## src/rtl/writeback_merge_buffer.sv

```systemverilog
// Writeback merge buffer: accepts up to two results per cycle from the issue
// lanes into a small in-order circular buffer. It retires one result per cycle
// to the single register-file write port. A combinational two-port bypass
// lookup exposes the youngest pending value of any register.
module writeback_merge_buffer #(
  parameter int DEPTH  = 4,
  parameter int DATA_W = 32,
  parameter int ADDR_W = 5
) (
  input  logic                     clk,
  input  logic                     rst_n,
  // Lane 0 (older) and lane 1 (younger) results
  input  logic                     in0_valid,
  output logic                     in0_ready,
  input  logic [ADDR_W-1:0]        in0_rd,
  input  logic [DATA_W-1:0]        in0_data,
  input  logic                     in1_valid,
  output logic                     in1_ready,
  input  logic [ADDR_W-1:0]        in1_rd,
  input  logic [DATA_W-1:0]        in1_data,
  // Register-file write port
  output logic                     reg_write,
  output logic [ADDR_W-1:0]        write_reg,
  output logic [DATA_W-1:0]        write_data,
  // Bypass lookup
  input  logic [ADDR_W-1:0]        byp_reg1,
  input  logic [ADDR_W-1:0]        byp_reg2,
  output logic                     byp_hit1,
  output logic                     byp_hit2,
  output logic [DATA_W-1:0]        byp_data1,
  output logic [DATA_W-1:0]        byp_data2,
  output logic [$clog2(DEPTH):0]   occupancy
);

  localparam int PTR_W = $clog2(DEPTH);
  localparam int CNT_W = PTR_W + 1;
  localparam logic [CNT_W-1:0] DEPTH_C = CNT_W'(DEPTH);

  // Entry storage. The bypass lookup needs every entry in parallel, so this
  // is a register array rather than a RAM.
  logic [ADDR_W-1:0] rd_mem_q   [DEPTH];
  logic [DATA_W-1:0] data_mem_q [DEPTH];

  logic [PTR_W-1:0] rd_ptr_q, rd_ptr_d;
  logic [PTR_W-1:0] wr_ptr_q, wr_ptr_d;
  logic [CNT_W-1:0] count_q, count_d;
  logic [CNT_W-1:0] free;

  logic acc0, acc1;
  logic push0, push1;
  logic pop;
  logic [PTR_W-1:0] wr_ptr1;

  // Entries listed from oldest (index 0) to youngest
  logic [PTR_W-1:0] age_idx [DEPTH];
  logic [DEPTH-1:0] age_valid;

  // Readiness is derived from the registered count only, so a pop in the
  // same cycle never frees a slot early.
  always_comb begin
    free      = DEPTH_C - count_q;
    in0_ready = (free >= CNT_W'(1));
    in1_ready = (free >= CNT_W'(2));
    acc0      = in0_valid && in0_ready;
    acc1      = in1_valid && in1_ready;
    // x0 results complete the handshake but are dropped here
    push0     = acc0 && (in0_rd != '0);
    push1     = acc1 && (in1_rd != '0);
    pop       = (count_q != '0);
    // Lane 1 lands right after lane 0 to keep program order
    wr_ptr1   = wr_ptr_q + PTR_W'(push0);
  end

  // Next-state for pointers and count; pointers wrap naturally modulo DEPTH
  always_comb begin
    wr_ptr_d = wr_ptr_q + PTR_W'(push0) + PTR_W'(push1);
    rd_ptr_d = rd_ptr_q + PTR_W'(pop);
    count_d  = count_q + CNT_W'(push0) + CNT_W'(push1) - CNT_W'(pop);
  end

  // Pointer and count registers; reset discards all buffered results
  always_ff @(posedge clk or negedge rst_n) begin
    if (!rst_n) begin
      rd_ptr_q <= '0;
      wr_ptr_q <= '0;
      count_q  <= '0;
    end else begin
      rd_ptr_q <= rd_ptr_d;
      wr_ptr_q <= wr_ptr_d;
      count_q  <= count_d;
    end
  end

  // Entry writes; contents need no reset because the count qualifies them
  always_ff @(posedge clk) begin
    if (push0) begin
      rd_mem_q[wr_ptr_q]   <= in0_rd;
      data_mem_q[wr_ptr_q] <= in0_data;
    end
    if (push1) begin
      rd_mem_q[wr_ptr1]    <= in1_rd;
      data_mem_q[wr_ptr1]  <= in1_data;
    end
  end

  // Retire the head every cycle the buffer is non-empty; zeros when empty
  always_comb begin
    reg_write  = pop;
    write_reg  = pop ? rd_mem_q[rd_ptr_q]   : '0;
    write_data = pop ? data_mem_q[rd_ptr_q] : '0;
  end

  assign occupancy = count_q;

  // Age-ordered view of the buffer for the bypass search
  for (genvar gi = 0; gi < DEPTH; gi++) begin : g_age
    assign age_idx[gi]   = rd_ptr_q + PTR_W'(gi);
    assign age_valid[gi] = (CNT_W'(gi) < count_q);
  end

  // Bypass search, oldest to youngest, so the youngest match overrides
  always_comb begin
    byp_hit1  = 1'b0;
    byp_hit2  = 1'b0;
    byp_data1 = '0;
    byp_data2 = '0;
    for (int i = 0; i < DEPTH; i++) begin
      if (age_valid[i] && (byp_reg1 != '0) && (rd_mem_q[age_idx[i]] == byp_reg1)) begin
        byp_hit1  = 1'b1;
        byp_data1 = data_mem_q[age_idx[i]];
      end
      if (age_valid[i] && (byp_reg2 != '0) && (rd_mem_q[age_idx[i]] == byp_reg2)) begin
        byp_hit2  = 1'b1;
        byp_data2 = data_mem_q[age_idx[i]];
      end
    end
  end

endmodule
```

## config.mk

```make
export PLATFORM = ihp-sg13g2
export DESIGN_NAME = writeback_merge_buffer
export DESIGN_NICKNAME = d
export VERILOG_FILES = /design/src/rtl/writeback_merge_buffer.sv
export SDC_FILE = /design/constraint.sdc
export NUM_CORES = 1
export LEC_CHECK = 0
export BUFFER_PORTS_ARGS = -buffer_cell sg13g2_buf_2
export CAP_MARGIN = 20
export CORE_MARGIN = 20
export CORE_UTILIZATION = 45
export DETAILED_ROUTE_END_ITERATION = 6
export GPL_ROUTABILITY_DRIVEN = 0
export HOLD_SLACK_MARGIN = 0.06
export SLEW_MARGIN = 20
export SYNTH_ARGS = -nofsm -noshare
export SYNTH_HDL_FRONTEND = slang
export SYNTH_SLANG_ARGS = --single-unit
```

## constraint.sdc

```tcl
create_clock -name clk -period 3.51 [get_ports clk]
set_clock_uncertainty 0.15 [all_clocks]
set_input_delay 0.351 -clock clk [delete_from_list [all_inputs] [get_ports clk]]
set_output_delay 0.351 -clock clk [all_outputs]
set_load 0.03 [all_outputs]
```

# After elaboration in Yosys (flattened, before gate mapping)
# Memories as Yosys holds them, arrays and structs flattened.
# Cells that the tools add are included.
# op_classes
div_mod_pow,0
mul,0
n_reduce_logical,25
muxes,22
shift,0
addsub,10
n_eq_ne,8
n_bitwise,0
magnitude_cmp,6
# ops
op,n
32-bit two-way mux,9
5-bit equality test,8
1-bit logical AND,20
5-bit nonzero test,4
1-bit two-way mux,12
2-bit by 1-bit adder with 2-bit output,3
3-bit by 1-bit adder with 3-bit output,2
1-bit by 3-bit < comparator with 1-bit output (first input constant),2
2-bit by 3-bit < comparator with 1-bit output (first input constant),2
5-bit two-way mux,1
2-bit adder (second input constant),2
3-bit by 1-bit greater-or-equal comparator with 1-bit output (second input constant),1
3-bit by 2-bit greater-or-equal comparator with 1-bit output (second input constant),1
3-bit nonzero test,1
3-bit by 1-bit subtractor with 3-bit output,1
3-bit subtractor (first input constant),1
2-bit by 1-bit adder with 2-bit output (second input constant),1
# word_totals
romBits,0
latchBits,0
n_memories,2
reg_bits,7
elab_cells,76
mem_bits_rw,148
# mem_list
name,depth,width,rd,rd_clocked_by_memory_dff,write_ports,line,source
data_mem_q,4,32,4,0,2,42,logic [DATA_W-1:0] data_mem_q [DEPTH];
rd_mem_q,4,5,4,0,2,41,logic [ADDR_W-1:0] rd_mem_q [DEPTH];

# Depth between registers and ports, before layout
# Gate-level depths: netlist (run 1).
# logic_depth
word_depth,7
mapped_depth,12

# Worst setup path after synthesis (run 1)
# Ideal clock, no wire load.
# synth_path
kind,input -> output
start,input byp_reg1[2]
end,output byp_data1[10]
path_buffers,5
setup_slack_ns,1.319
arrival_time_ns,1.690
cell_stages,11
t_required_ns,3.009
cell_sequence,buf_2 > or4_1 > buf_2 > a21o_1 > nand3_1 > buf_2 > or2_1 > buf_4 > buf_8 > nand4_1 > a221oi_1
# synth_between
elab_chain_cells,7
# synth_lines
item,line,source
from (decl),26,"input logic [ADDR_W-1:0] byp_reg1,"
5-bit nonzero test,128,if (age_valid[i] && (byp_reg1 != '0) && (rd_mem_q[age_idx[i]] == byp_reg1)) begin
1-bit logical AND (2 in series),128,
32-bit two-way mux (3 in series),128,
32-bit two-way mux (*),128,
to (decl),30,"output logic [DATA_W-1:0] byp_data1,"
# Mark *: on every way between the ends. The rest lies on a longest branch, timed or not.

# Worst setup path in the final report (run 1)
# layout_path
start,register rd_ptr_q[0]
end,output byp_data1[11]
# layout_between
elab_chain_cells,7
# layout_lines
item,line,source
from (decl),44,"logic [PTR_W-1:0] rd_ptr_q, rd_ptr_d;"
from (signal assigned),88,rd_ptr_q <= rd_ptr_d;
2-bit by 1-bit adder with 2-bit output / memory 4 x 5 bit (equally long branches),n/a,
memory 4 x 5 bit / 5-bit equality test (equally long branches),n/a,
5-bit equality test / 1-bit logical AND (equally long branches),128,
1-bit logical AND / 32-bit two-way mux (equally long branches),128,
32-bit two-way mux (2 in series),128,
32-bit two-way mux (*),128,
# Marks and branches as above.

==> impl_metrics.json, run 1 <==
{
  "yosys_warnings": 1,
  "grt_max_degree": 17,
  "route.detailed.drc": 0,
  "synth-seq-cells": 155,
  "clk_pin_slew_worst_paths_ps": 30,
  "tapCellCount": 0,
  "die_x_um": 284,
  "slowest_stage": "dfrbpq_1",
  "violations": "fanout limit",
  "n_antenna_cell": 0,
  "clockBufferDepth": 3,
  "wl_metal2_um": 37300,
  "clkSinkCount": 155,
  "cts_buffers": 49,
  "worstPathCellList": "buf_1 > buf_2 > buf_1 > buf_1 > buf_1 > buf_1 > o21ai_1 > nor3_1 > nor3_1 > a221oi_1 > buf_2",
  "wl_metal3_um": 32800,
  "finalWirelength_um": 76000,
  "whs_ps": 90.1,
  "slew_violations": 0,
  "crit_top_cell": "buf_1",
  "fin_crit_ps": 3300,
  "wl_per_cell_um": 32.9,
  "post-cts-setup-buffers": 0,
  "finalCritPeriodShare_pct": 94.1,
  "hp-start": "in1_data[17]",
  "synth-simple-area-share_pct": 17.5,
  "slew_headroom_pct": 81.7,
  "dieArea_um2": 80800,
  "core-area_um2": 58100,
  "synth_top_flop_cell": "dfrbpq_1",
  "grtUsagemetal4_pct": 1.08,
  "clockRootBuffer": "buf_8",
  "nNetsFinal": 2398,
  "maxCapViolCount": 0,
  "yosysSeqAreaShare_pct": 28.3,
  "drt_iter0_drc": 1235,
  "metal4WireLength_um": 5720,
  "initial_core_util_pct": 46.2,
  "gr-total-overflow": 0,
  "synth_comb_area_leader": "compound AO/OA/AOI/OAI gates",
  "cts_tree": "built",
  "drv_fanout": 1,
  "muxShareOfSynthArea_pct": 16.6,
  "use_metal2_pct": 29.9,
  "cp_max_fo": 8,
  "end_kind": "output pin",
  "boundaryPins": 197,
  "avgSynthCellArea_um2": 14.7,
  "power_leakage_uw": 1.86,
  "startpoint_type": "register",
  "layout.cells.non_filler": 2313,
  "setup_viol": 0,
  "place_area_um2": 28100,
  "synth_xor_area_share_pct": 2.33,
  "startpoint": "rd_ptr_q[0]",
  "antenna_left": 0,
  "drive_above_1_share_pct": 12.1,
  "timing_hold_violations_final": 0,
  "grt_pass1_vias": 15315,
  "slowest_delay_ps": 270,
  "synth_compound_area_share_pct": 19.5,
  "crit_arrival_ps": 2800,
  "power_density_nw_per_um2": 475,
  "worstPathRequired_ps": 3010,
  "holdPathStages": 3,
  "final_area_um2": 31100,
  "rsz0062_at_grt": "no",
  "setup_tns_ps": 0,
  "dieHeight_um": 284,
  "worst_pin_slew_ps": 458,
  "h-tree-depth": 5,
  "grtUsageTotal_pct": 12.1,
  "hpwl_um": 60400,
  "run_status": "finished, violations left",
  "synth.distinct_cells": 35,
  "synthToLayoutAreaGrowth_pct": 15.7,
  "vias_per_cell": 6.74,
  "grt-busiest-layer": "Metal2",
  "reg2reg_from": "occupancy[0]",
  "std_cell_rows": 63,
  "ir_drop_mv": 7.14,
  "fmax_mhz": 303,
  "reg2reg_depth": 11,
  "via_count": 15597,
  "grt_antenna_before_repair": 0,
  "postSynthCellCount": 1828,
  "hp-class": "in2reg",
  "syn_area_um2": 26800,
  "crit_type": "reg2out",
  "use_metal3_pct": 18.7,
  "portBuffers": 196,
  "firstDrtPassIters": 5,
  "clkLatencyLatePin_ps": 380,
  "place_inst": 2174,
  "grt_pass1_wl_um": 114000
}
[registers in the layout, summed over array words and instances, names as in the netlist]
register and cells:
wr_ptr_q 2, occupancy 3, data_mem_q 128, rd_mem_q 20, rd_ptr_q 2
[placed cells by master, fill, tap and decap left out, drive strengths merged, types with 46 or more instances in the layout]
cell / n
a22oi: 112
dlygate4sd3: 85
a21oi: 46
tiehi: 148
o21ai: 239
nand2b: 101
nor3: 102
mux2: 193
nand3: 48
inv: 161
nand2: 85
buf: 490
a221oi: 65
dfrbpq: 155
[logic make-up after synthesis]
group / count (synthesis)
xor gates and xnor gates: 43
DFF: 155
other: 1
buffers and inverters: 398
and+or+nand+nor: 513
muxes: 218
AOI/OAI and AO/OA: 500
[synthesized netlist by cell type, types with 8 or more instances]
cell type,instances,area share (%)
inv_1,156,3.2
a21oi_1,44,1.5
and2_1,9,0.30
xor2_1,12,0.65
nor3_1,99,3.3
mux4_1,25,3.5
xnor2_1,31,1.7
or2_1,36,1.2
buf_2,94,3.2
nand3_1,48,1.6
buf_8,39,3.4
nor2_1,41,1.1
a21o_1,38,1.8
nand4_1,35,1.4
dfrbpq_1,155,28
buf_1,43,1.2
mux2_1,193,13
nor2b_1,8,0.27
a22oi_1,112,4.5
a221oi_1,65,3.5
o21ai_1,239,8.1
nand2_1,85,2.3
nor4_1,34,1.4
buf_16,11,1.9
buf_4,55,3.0
nand2b_1,100,3.4
[routing by layer]
layer / vias up / share of wire, %
Metal3: 810 / 43
Metal4: 22 / 7.5
Metal5: - / 0.24
Metal2: 7316 / 49
Metal1: 7449 / -
[path summary, 6_finish.rpt]
| kind | to | slack, ps |
|---|---|---|
| max reg2reg | data_mem_q[0][10] | 710 |
| max in group asynchronous | rd_ptr_q[1] | 3080 |
| max | byp_data1[11] | 210 |
| min | data_mem_q[2][17] | 90 |
| min reg2reg | data_mem_q[0][7] | 160 |
| min in group asynchronous | wr_ptr_q[1] | 110 |
[final cells by class]
cell class	count	area, um2
multi-input cells	1274	15000
fillers	3385	27000
tie cells	148	1070
clock buffers	49	1500
flip-flops and latches	155	7590
repair buffers	526	5000
clock inverters	5	27.2
inverters	156	849
[worst max-delay path, delay by kind of cell (launching register included)]
kind,cells,cell delay [ps]
buffers and inverters,7,1610
AO/OA/AOI/OAI,2,380
AND/OR/NAND/NOR,2,170
flip-flops,1,270
[power breakdown]
part	total, uW	internal [uW]	switching [uW]
sequential	4090	3590	501
clock	2020	1360	659
combinational	8660	3580	5080
[repair_timing]
item | CTS | global route
hold buffers | 85 | 0
resized for setup | 0 | 3
endpoints found under the hold margin | 85 | 0
setup endpoints to repair | 0 | 7
[metrics by stage]
stage          total power (uW)  setup WS [ps]  util, %
5_1_grt                   15600           17.7     53.5
6_report                  14800            206     53.5
3_3_place_gp              12300            663     48.5
3_5_place_dp              12500            595     48.5
2_1_floorplan             10600           1320        -
4_1_cts                   14700            168     53.5
No activity file was read; power rests on OpenSTA's default activity.
==> run 2: changes to the inputs <==
--- a/config.mk
+++ b/config.mk
@@ -9,9 +9,11 @@
 export CAP_MARGIN = 20
 export CORE_MARGIN = 20
 export CORE_UTILIZATION = 45
+export CTS_CLUSTER_SIZE = 8
 export DETAILED_ROUTE_END_ITERATION = 6
 export GPL_ROUTABILITY_DRIVEN = 0
 export HOLD_SLACK_MARGIN = 0.06
+export RECOVER_POWER = 50
 export SLEW_MARGIN = 20
 export SYNTH_ARGS = -nofsm -noshare
 export SYNTH_HDL_FRONTEND = slang
==> run 2 against run 1 <==
Effect of this change: the flow still finishes with violations (fanout limit); power shrank 0.39%; largest power group unchanged; wire length barely moved; sequential share of layout area is 0.062 points higher; sequential power barely moved; first-iteration DRC count down 1.2%; clock power is essentially flat; register-to-register slack worse by 30 ps.
==> impl_metrics.json, run 2 (same netlist as run 1, synthesis figures left out) <==
{
  "largest_reg_flops": 128,
  "wl_metal3_um": 32900,
  "crit_type": "reg2out",
  "via_count": 15591,
  "portBuffers": 196,
  "wl_per_cell_um": 32.9,
  "worst_pin_slew_ps": 444,
  "crit_top_cell": "buf_1",
  "place_inst": 2174,
  "layout.cells.non_filler": 2313,
  "metal4WireLength_um": 5080,
  "clockRootBuffer": "buf_8",
  "grt_pass1_wl_um": 114000,
  "setup_viol": 0,
  "clockBufferDepth": 3,
  "std_cell_rows": 63,
  "finalCritPeriodShare_pct": 94.9,
  "timing_hold_violations_final": 0,
  "setup_tns_ps": 0,
  "path_delay_family": "buffers and inverters",
  "rsz0062_at_grt": "no",
  "tapCellCount": 0,
  "violations": "fanout limit",
  "power_leakage_uw": 1.86,
  "wl_metal2_um": 37900,
  "drive_above_1_share_pct": 10.5,
  "dieArea_um2": 80800,
  "cts_tree": "built",
  "drv_fanout": 1,
  "grt_pass1_vias": 15315,
  "fillCellCount": 3412,
  "slew_headroom_pct": 82.3,
  "slowest_delay_ps": 360,
  "clk_pin_slew_worst_paths_ps": 30,
  "startpoint_type": "register",
  "reg2reg_depth": 11,
  "grt_max_degree": 17,
  "rrSetupSlack_ps": 680,
  "die_x_um": 284,
  "holdPathStages": 3,
  "whs_ps": 90.1,
  "fin_crit_ps": 3330,
  "grt_antenna_before_repair": 0,
  "worstPathRequired_ps": 3010,
  "firstDrtPassIters": 5,
  "critPathBufInv": 4,
  "ir_drop_mv": 6.74,
  "r2r_end": "data_mem_q[0][10]",
  "core-area_um2": 58100,
  "maxCapViolCount": 0,
  "n_antenna_cell": 0,
  "synthToLayoutAreaGrowth_pct": 15.4,
  "slew_violations": 0,
  "h-tree-depth": 5,
  "end_kind": "output pin",
  "initial_core_util_pct": 46.2,
  "largest-register": "data_mem_q",
  "hp-start": "in1_data[17]",
  "crit_arrival_ps": 2830,
  "slowest_stage": "mux4_1",
  "vias_per_cell": 6.74,
  "cp_max_fo": 8,
  "drt_iter0_drc": 1220,
  "clkLatencyLatePin_ps": 380,
  "route.detailed.drc": 0,
  "fmax_mhz": 300,
  "power_density_nw_per_um2": 475,
  "gr-total-overflow": 0,
  "boundaryPins": 197,
  "clkSinkCount": 155,
  "crit_cells": 10,
  "final_cell_mix": "buf_1 (258), o21ai_1 (239), mux2_1 (193)",
  "cts_buffers": 49,
  "hp-class": "in2reg",
  "final_common_cell": "buf_1",
  "finalWirelength_um": 76000,
  "run_status": "finished, violations left",
  "reg2reg_from": "occupancy[0]",
  "hold_end": "data_mem_q[2][17]",
  "nNetsFinal": 2398,
  "worstPathCellList": "buf_1 > mux4_1 > a21o_1 > nand3_1 > or2_1 > buf_1 > buf_1 > nand4_1 > a221oi_1 > buf_2",
  "grtUsageTotal_pct": 12.1,
  "hpwl_um": 60400,
  "antenna_left": 0,
  "dieHeight_um": 284
}
run 2: changes by cell type in the layout (fill, tap and decap cells not counted):
cell	before	now
buf_1	223	258
nand2b_2	1	0
a21oi_2	2	1
nor2_2	1	0
nor2_1	41	42
buf_2	215	180
a21oi_1	44	45
nand2b_1	100	101
run 2: worst max-delay path by stage:
stage           startpoint            end
3_5_place_dp   rd_ptr_q[0]  byp_data1[17]
6_report       rd_ptr_q[0]  byp_data1[23]
3_3_place_gp   rd_ptr_q[0]  byp_data1[17]
4_1_cts        rd_ptr_q[0]  byp_data2[24]
5_1_grt        rd_ptr_q[0]  byp_data1[23]
2_1_floorplan  byp_reg1[2]  byp_data1[10]
run 2: power breakdown:
group	total (uW)	switching [uW]	internal (uW)
registers	4090	499	3590
logic	8600	5090	3520
clock network	2020	658	1360
total	14700	6240	8460
run 2: metal layers:
layer / GRT usage [%] / vias to the layer above / share of wire (%)
Metal5: 0.0298 / - / 0.15
Metal4: 1.08 / 17 / 6.7
Metal3: 18.7 / 759 / 43
Metal2: 29.9 / 7367 / 50
Metal1: - / 7448 / -
run 2: layout make-up:
cell class | count | area [um2] | area share [%]
clock buffer | 49 | 1500 | 4.86
clock inverter | 5 | 27.2 | 0.0878
inverter | 156 | 849 | 2.74
multi-input combinational | 1274 | 15000 | 48.4
sequential | 155 | 7590 | 24.5
tie | 148 | 1070 | 3.47
timing repair buffer | 526 | 4940 | 15.9
run 2: timing repair:
action                     CTS  global route
hold endpoints to repair    85             0
setup endpoints to repair    0             7
hold buffers                85             0
resized for setup            0             3
setup buffers                0             0
run 2: tightest hold or removal path, stage by stage:
cell     delay (ps)
buf_2            90
a22oi_1          90
o21ai_1          50
run 2: stage by stage:
step                area, um2  total power, uW  utilization, %  setup WS (ps)
global route            31000            15500            53.4           17.7
floorplan               27900            10600               -           1320
CTS                     31100            14700            53.5            168
global placement        28100            12300            48.5            663
detailed placement      28100            12500            48.5            595
finish                  31000            14700            53.4            180
==> run 3: changes to the inputs <==
--- a/config.mk
+++ b/config.mk
@@ -5,6 +5,7 @@
 export SDC_FILE = /design/constraint.sdc
 export NUM_CORES = 1
 export LEC_CHECK = 0
+export ABC_AREA = 1
 export BUFFER_PORTS_ARGS = -buffer_cell sg13g2_buf_2
 export CAP_MARGIN = 20
 export CORE_MARGIN = 20
==> run 3 against run 2 <==
Effect of this change: the run still ends with fanout limit unresolved; first-iteration DRC count fell by 23%; final cell count is 25% higher; critical path type unchanged; area after synthesis up 1.2%; clock power about the same; hold slack got worse by 4.6 ps.
==> impl_metrics.json, run 3 <==
{
  "run_status": "finished, violations left",
  "violations": "fanout limit",
  "gr-total-overflow": 0,
  "vias_per_cell": 5.86,
  "cts_tree": "built",
  "ctsResizeCount": 0,
  "avgSynthCellArea_um2": 11.5,
  "synth.distinct_cells": 32,
  "drv_fanout": 1,
  "route.detailed.drc": 0,
  "via_count": 16929,
  "rrSetupSlack_ps": 590,
  "drt_iter0_drc": 945,
  "antenna_left": 0,
  "pre_cts_ws_ps": 753,
  "finalWirelength_um": 75500,
  "grt_max_degree": 17,
  "final_area_um2": 31800,
  "yosysTopAreaCell": "dfrbpq_1",
  "core-area_um2": 59300,
  "wl_metal2_um": 36000,
  "worstPathRequired_ps": 3010,
  "dieHeight_um": 286,
  "startpoint_type": "register",
  "clkLatencyLatePin_ps": 370,
  "end_kind": "output pin",
  "die_x_um": 286,
  "grt_antenna_before_repair": 0,
  "metal4WireLength_um": 4350,
  "reg2reg_from": "occupancy[2]",
  "whs_ps": 85.5,
  "crit_type": "reg2out",
  "boundaryPins": 197,
  "setup_viol": 0,
  "h-tree-depth": 5,
  "final_util_pct": 53.5,
  "startpoint": "rd_ptr_q[0]",
  "fin_crit_ps": 3260,
  "synth_top_area_share_pct": 28.0,
  "postSynthCellCount": 2364,
  "syn_area_um2": 27200,
  "yosysSeqAreaShare_pct": 28.0,
  "yosys_warnings": 1,
  "synth.most_common_cell": "nand2_1",
  "wl_metal3_um": 35000,
  "place_area_um2": 28900,
  "ir_drop_mv": 21.3,
  "worst_pin_slew_ps": 426,
  "nNetsFinal": 2973,
  "synth_top_flop_cell": "dfrbpq_1",
  "hpwl_um": 61000,
  "finalCritPeriodShare_pct": 93.0,
  "hp-class": "in2reg",
  "clockRootBuffer": "buf_8",
  "fmax_mhz": 306,
  "r2r_end": "data_mem_q[3][3]",
  "largest-register": "data_mem_q",
  "final_cell_mix": "nand2_1 (638), o21ai_1 (343), buf_1 (254)",
  "crit_end": "byp_data2[16]",
  "grt_pass1_wl_um": 113000,
  "clockBufferDepth": 3,
  "timing_hold_violations_final": 0,
  "drive_above_1_share_pct": 10.1,
  "synthToLayoutAreaGrowth_pct": 17.0,
  "netlist_top_cells_count": "nand2_1 (632), o21ai_1 (343), nor2_1 (222), inv_1 (192), dfrbpq_1 (155)",
  "cp_max_fo": 8,
  "crit_arrival_ps": 2760,
  "grtUsageTotal_pct": 11.9,
  "portBuffers": 196,
  "setup_tns_ps": 0,
  "cts_buffers": 49,
  "clk_pin_slew_worst_paths_ps": 30,
  "initial_core_util_pct": 45.8,
  "firstDrtPassIters": 5,
  "largest_reg_flops": 128,
  "finalWorstSetupSlack_ps": 246,
  "final_common_cell": "nand2_1",
  "slew_headroom_pct": 83.0,
  "wl_per_cell_um": 26.1,
  "slew_violations": 0,
  "power_leakage_uw": 1.86,
  "std_cell_rows": 64,
  "dieArea_um2": 81600,
  "rsz0062_at_grt": "no",
  "reg2reg_depth": 13,
  "maxCapViolCount": 0,
  "grt_pass1_vias": 16222,
  "tapCellCount": 0,
  "power_density_nw_per_um2": 479,
  "clkSinkCount": 155,
  "synth-seq-cells": 155,
  "n_antenna_cell": 0,
  "synth_area_leaders": "dfrbpq_1 (28%), nand2_1 (17%), o21ai_1 (11%)"
}
## run 3: cell count changes in the layout (fill, tap and decap cells not counted), sizes merged, moves of 58 or more
cell	change
nor2	+188
nand2	+595
nand2b	-96
nand3	+58
mux2	-193
o21ai	+104
nor2b	+124
a221oi	-65
## run 3: kinds of logic (layout without fill, tap and decap cells)
family | count (synthesis) | count (layout) | share of synthesized area (%)
xor gates and xnor gates | 46 | 46 | 2.46
other | 1 | 148 | 0.0267
AOI/OAI and AO/OA | 528 | 528 | 18.8
and+or+nand+nor | 1231 | 1231 | 36.0
buffers and inverters | 403 | 780 | 14.8
DFF | 155 | 155 | 28.0
## run 3: area by class of cell
class | count | area [um2]
Clock buffer | 49 | 1500
Clock inverter | 5 | 27.2
Fill cell | 3688 | 27600
Inverter | 199 | 1110
Multi-Input combinational cell | 1805 | 15500
Sequential cell | 155 | 7590
Tie cell | 148 | 1070
Timing Repair Buffer | 527 | 4970
## run 3: metrics by stage
step / cells / power, uW
CTS: 2887 / 15200
global route: 2888 / 16300
detailed placement: 2749 / 13000
global placement: 2749 / 12800
finish: 2888 / 15200
floorplan: 2511 / 10900
## run 3: critical path, cell delays in order, from the launching register on
cell	delay, ps
dfrbpq_1	220
buf_1	220
inv_8	60
buf_1	120
nand2_1	70
nand3_1	200
nand2_1	130
nand2_1	70
a21oi_1	100
nand2_1	90
nor2b_2	310
buf_1	170
buf_1	200
nand3_1	130
nand2_1	70
nand2_1	60
nand2_1	40
buf_2	110
## run 3: how the worst min path moves through the flow
| stage | startpoint | endpoint | slack (ps) | cells past startpoint |
|---|---|---|---|---|
| 2_1_floorplan | rd_mem_q[1][0] | rd_mem_q[1][0] | 130 | 2 |
| 3_3_place_gp | data_mem_q[1][22] | data_mem_q[1][22] | 140 | 2 |
| 3_5_place_dp | data_mem_q[3][13] | data_mem_q[3][13] | 150 | 2 |
| 4_1_cts | in0_data[20] | data_mem_q[1][20] | 60 | 3 |
| 5_1_grt | in0_data[20] | data_mem_q[1][20] | 70 | 3 |
| 6_report | in0_data[20] | data_mem_q[1][20] | 90 | 3 |
## run 3: layer usage
metal / global-route usage, % / part of all wire [%] / up-vias
Metal3: 19.8 / 46 / 627
Metal1: - / - / 8605
Metal4: 0.377 / 5.8 / 4
Metal5: 0.0593 / 0.14 / -
Metal2: 28.1 / 48 / 7693
## run 3: what timing repair did
item / 4_1_cts / 5_1_grt
hold endpoints to repair: 100 / 1
setup buffers: 0 / 0
endpoints found under the setup margin: 0 / 0
hold buffers: 84 / 1
## run 3: power breakdown
| group | switching, uW | internal [uW] |
|---|---|---|
| combinational | 6160 | 3080 |
| clock | 638 | 1360 |
| sequential | 340 | 3630 |
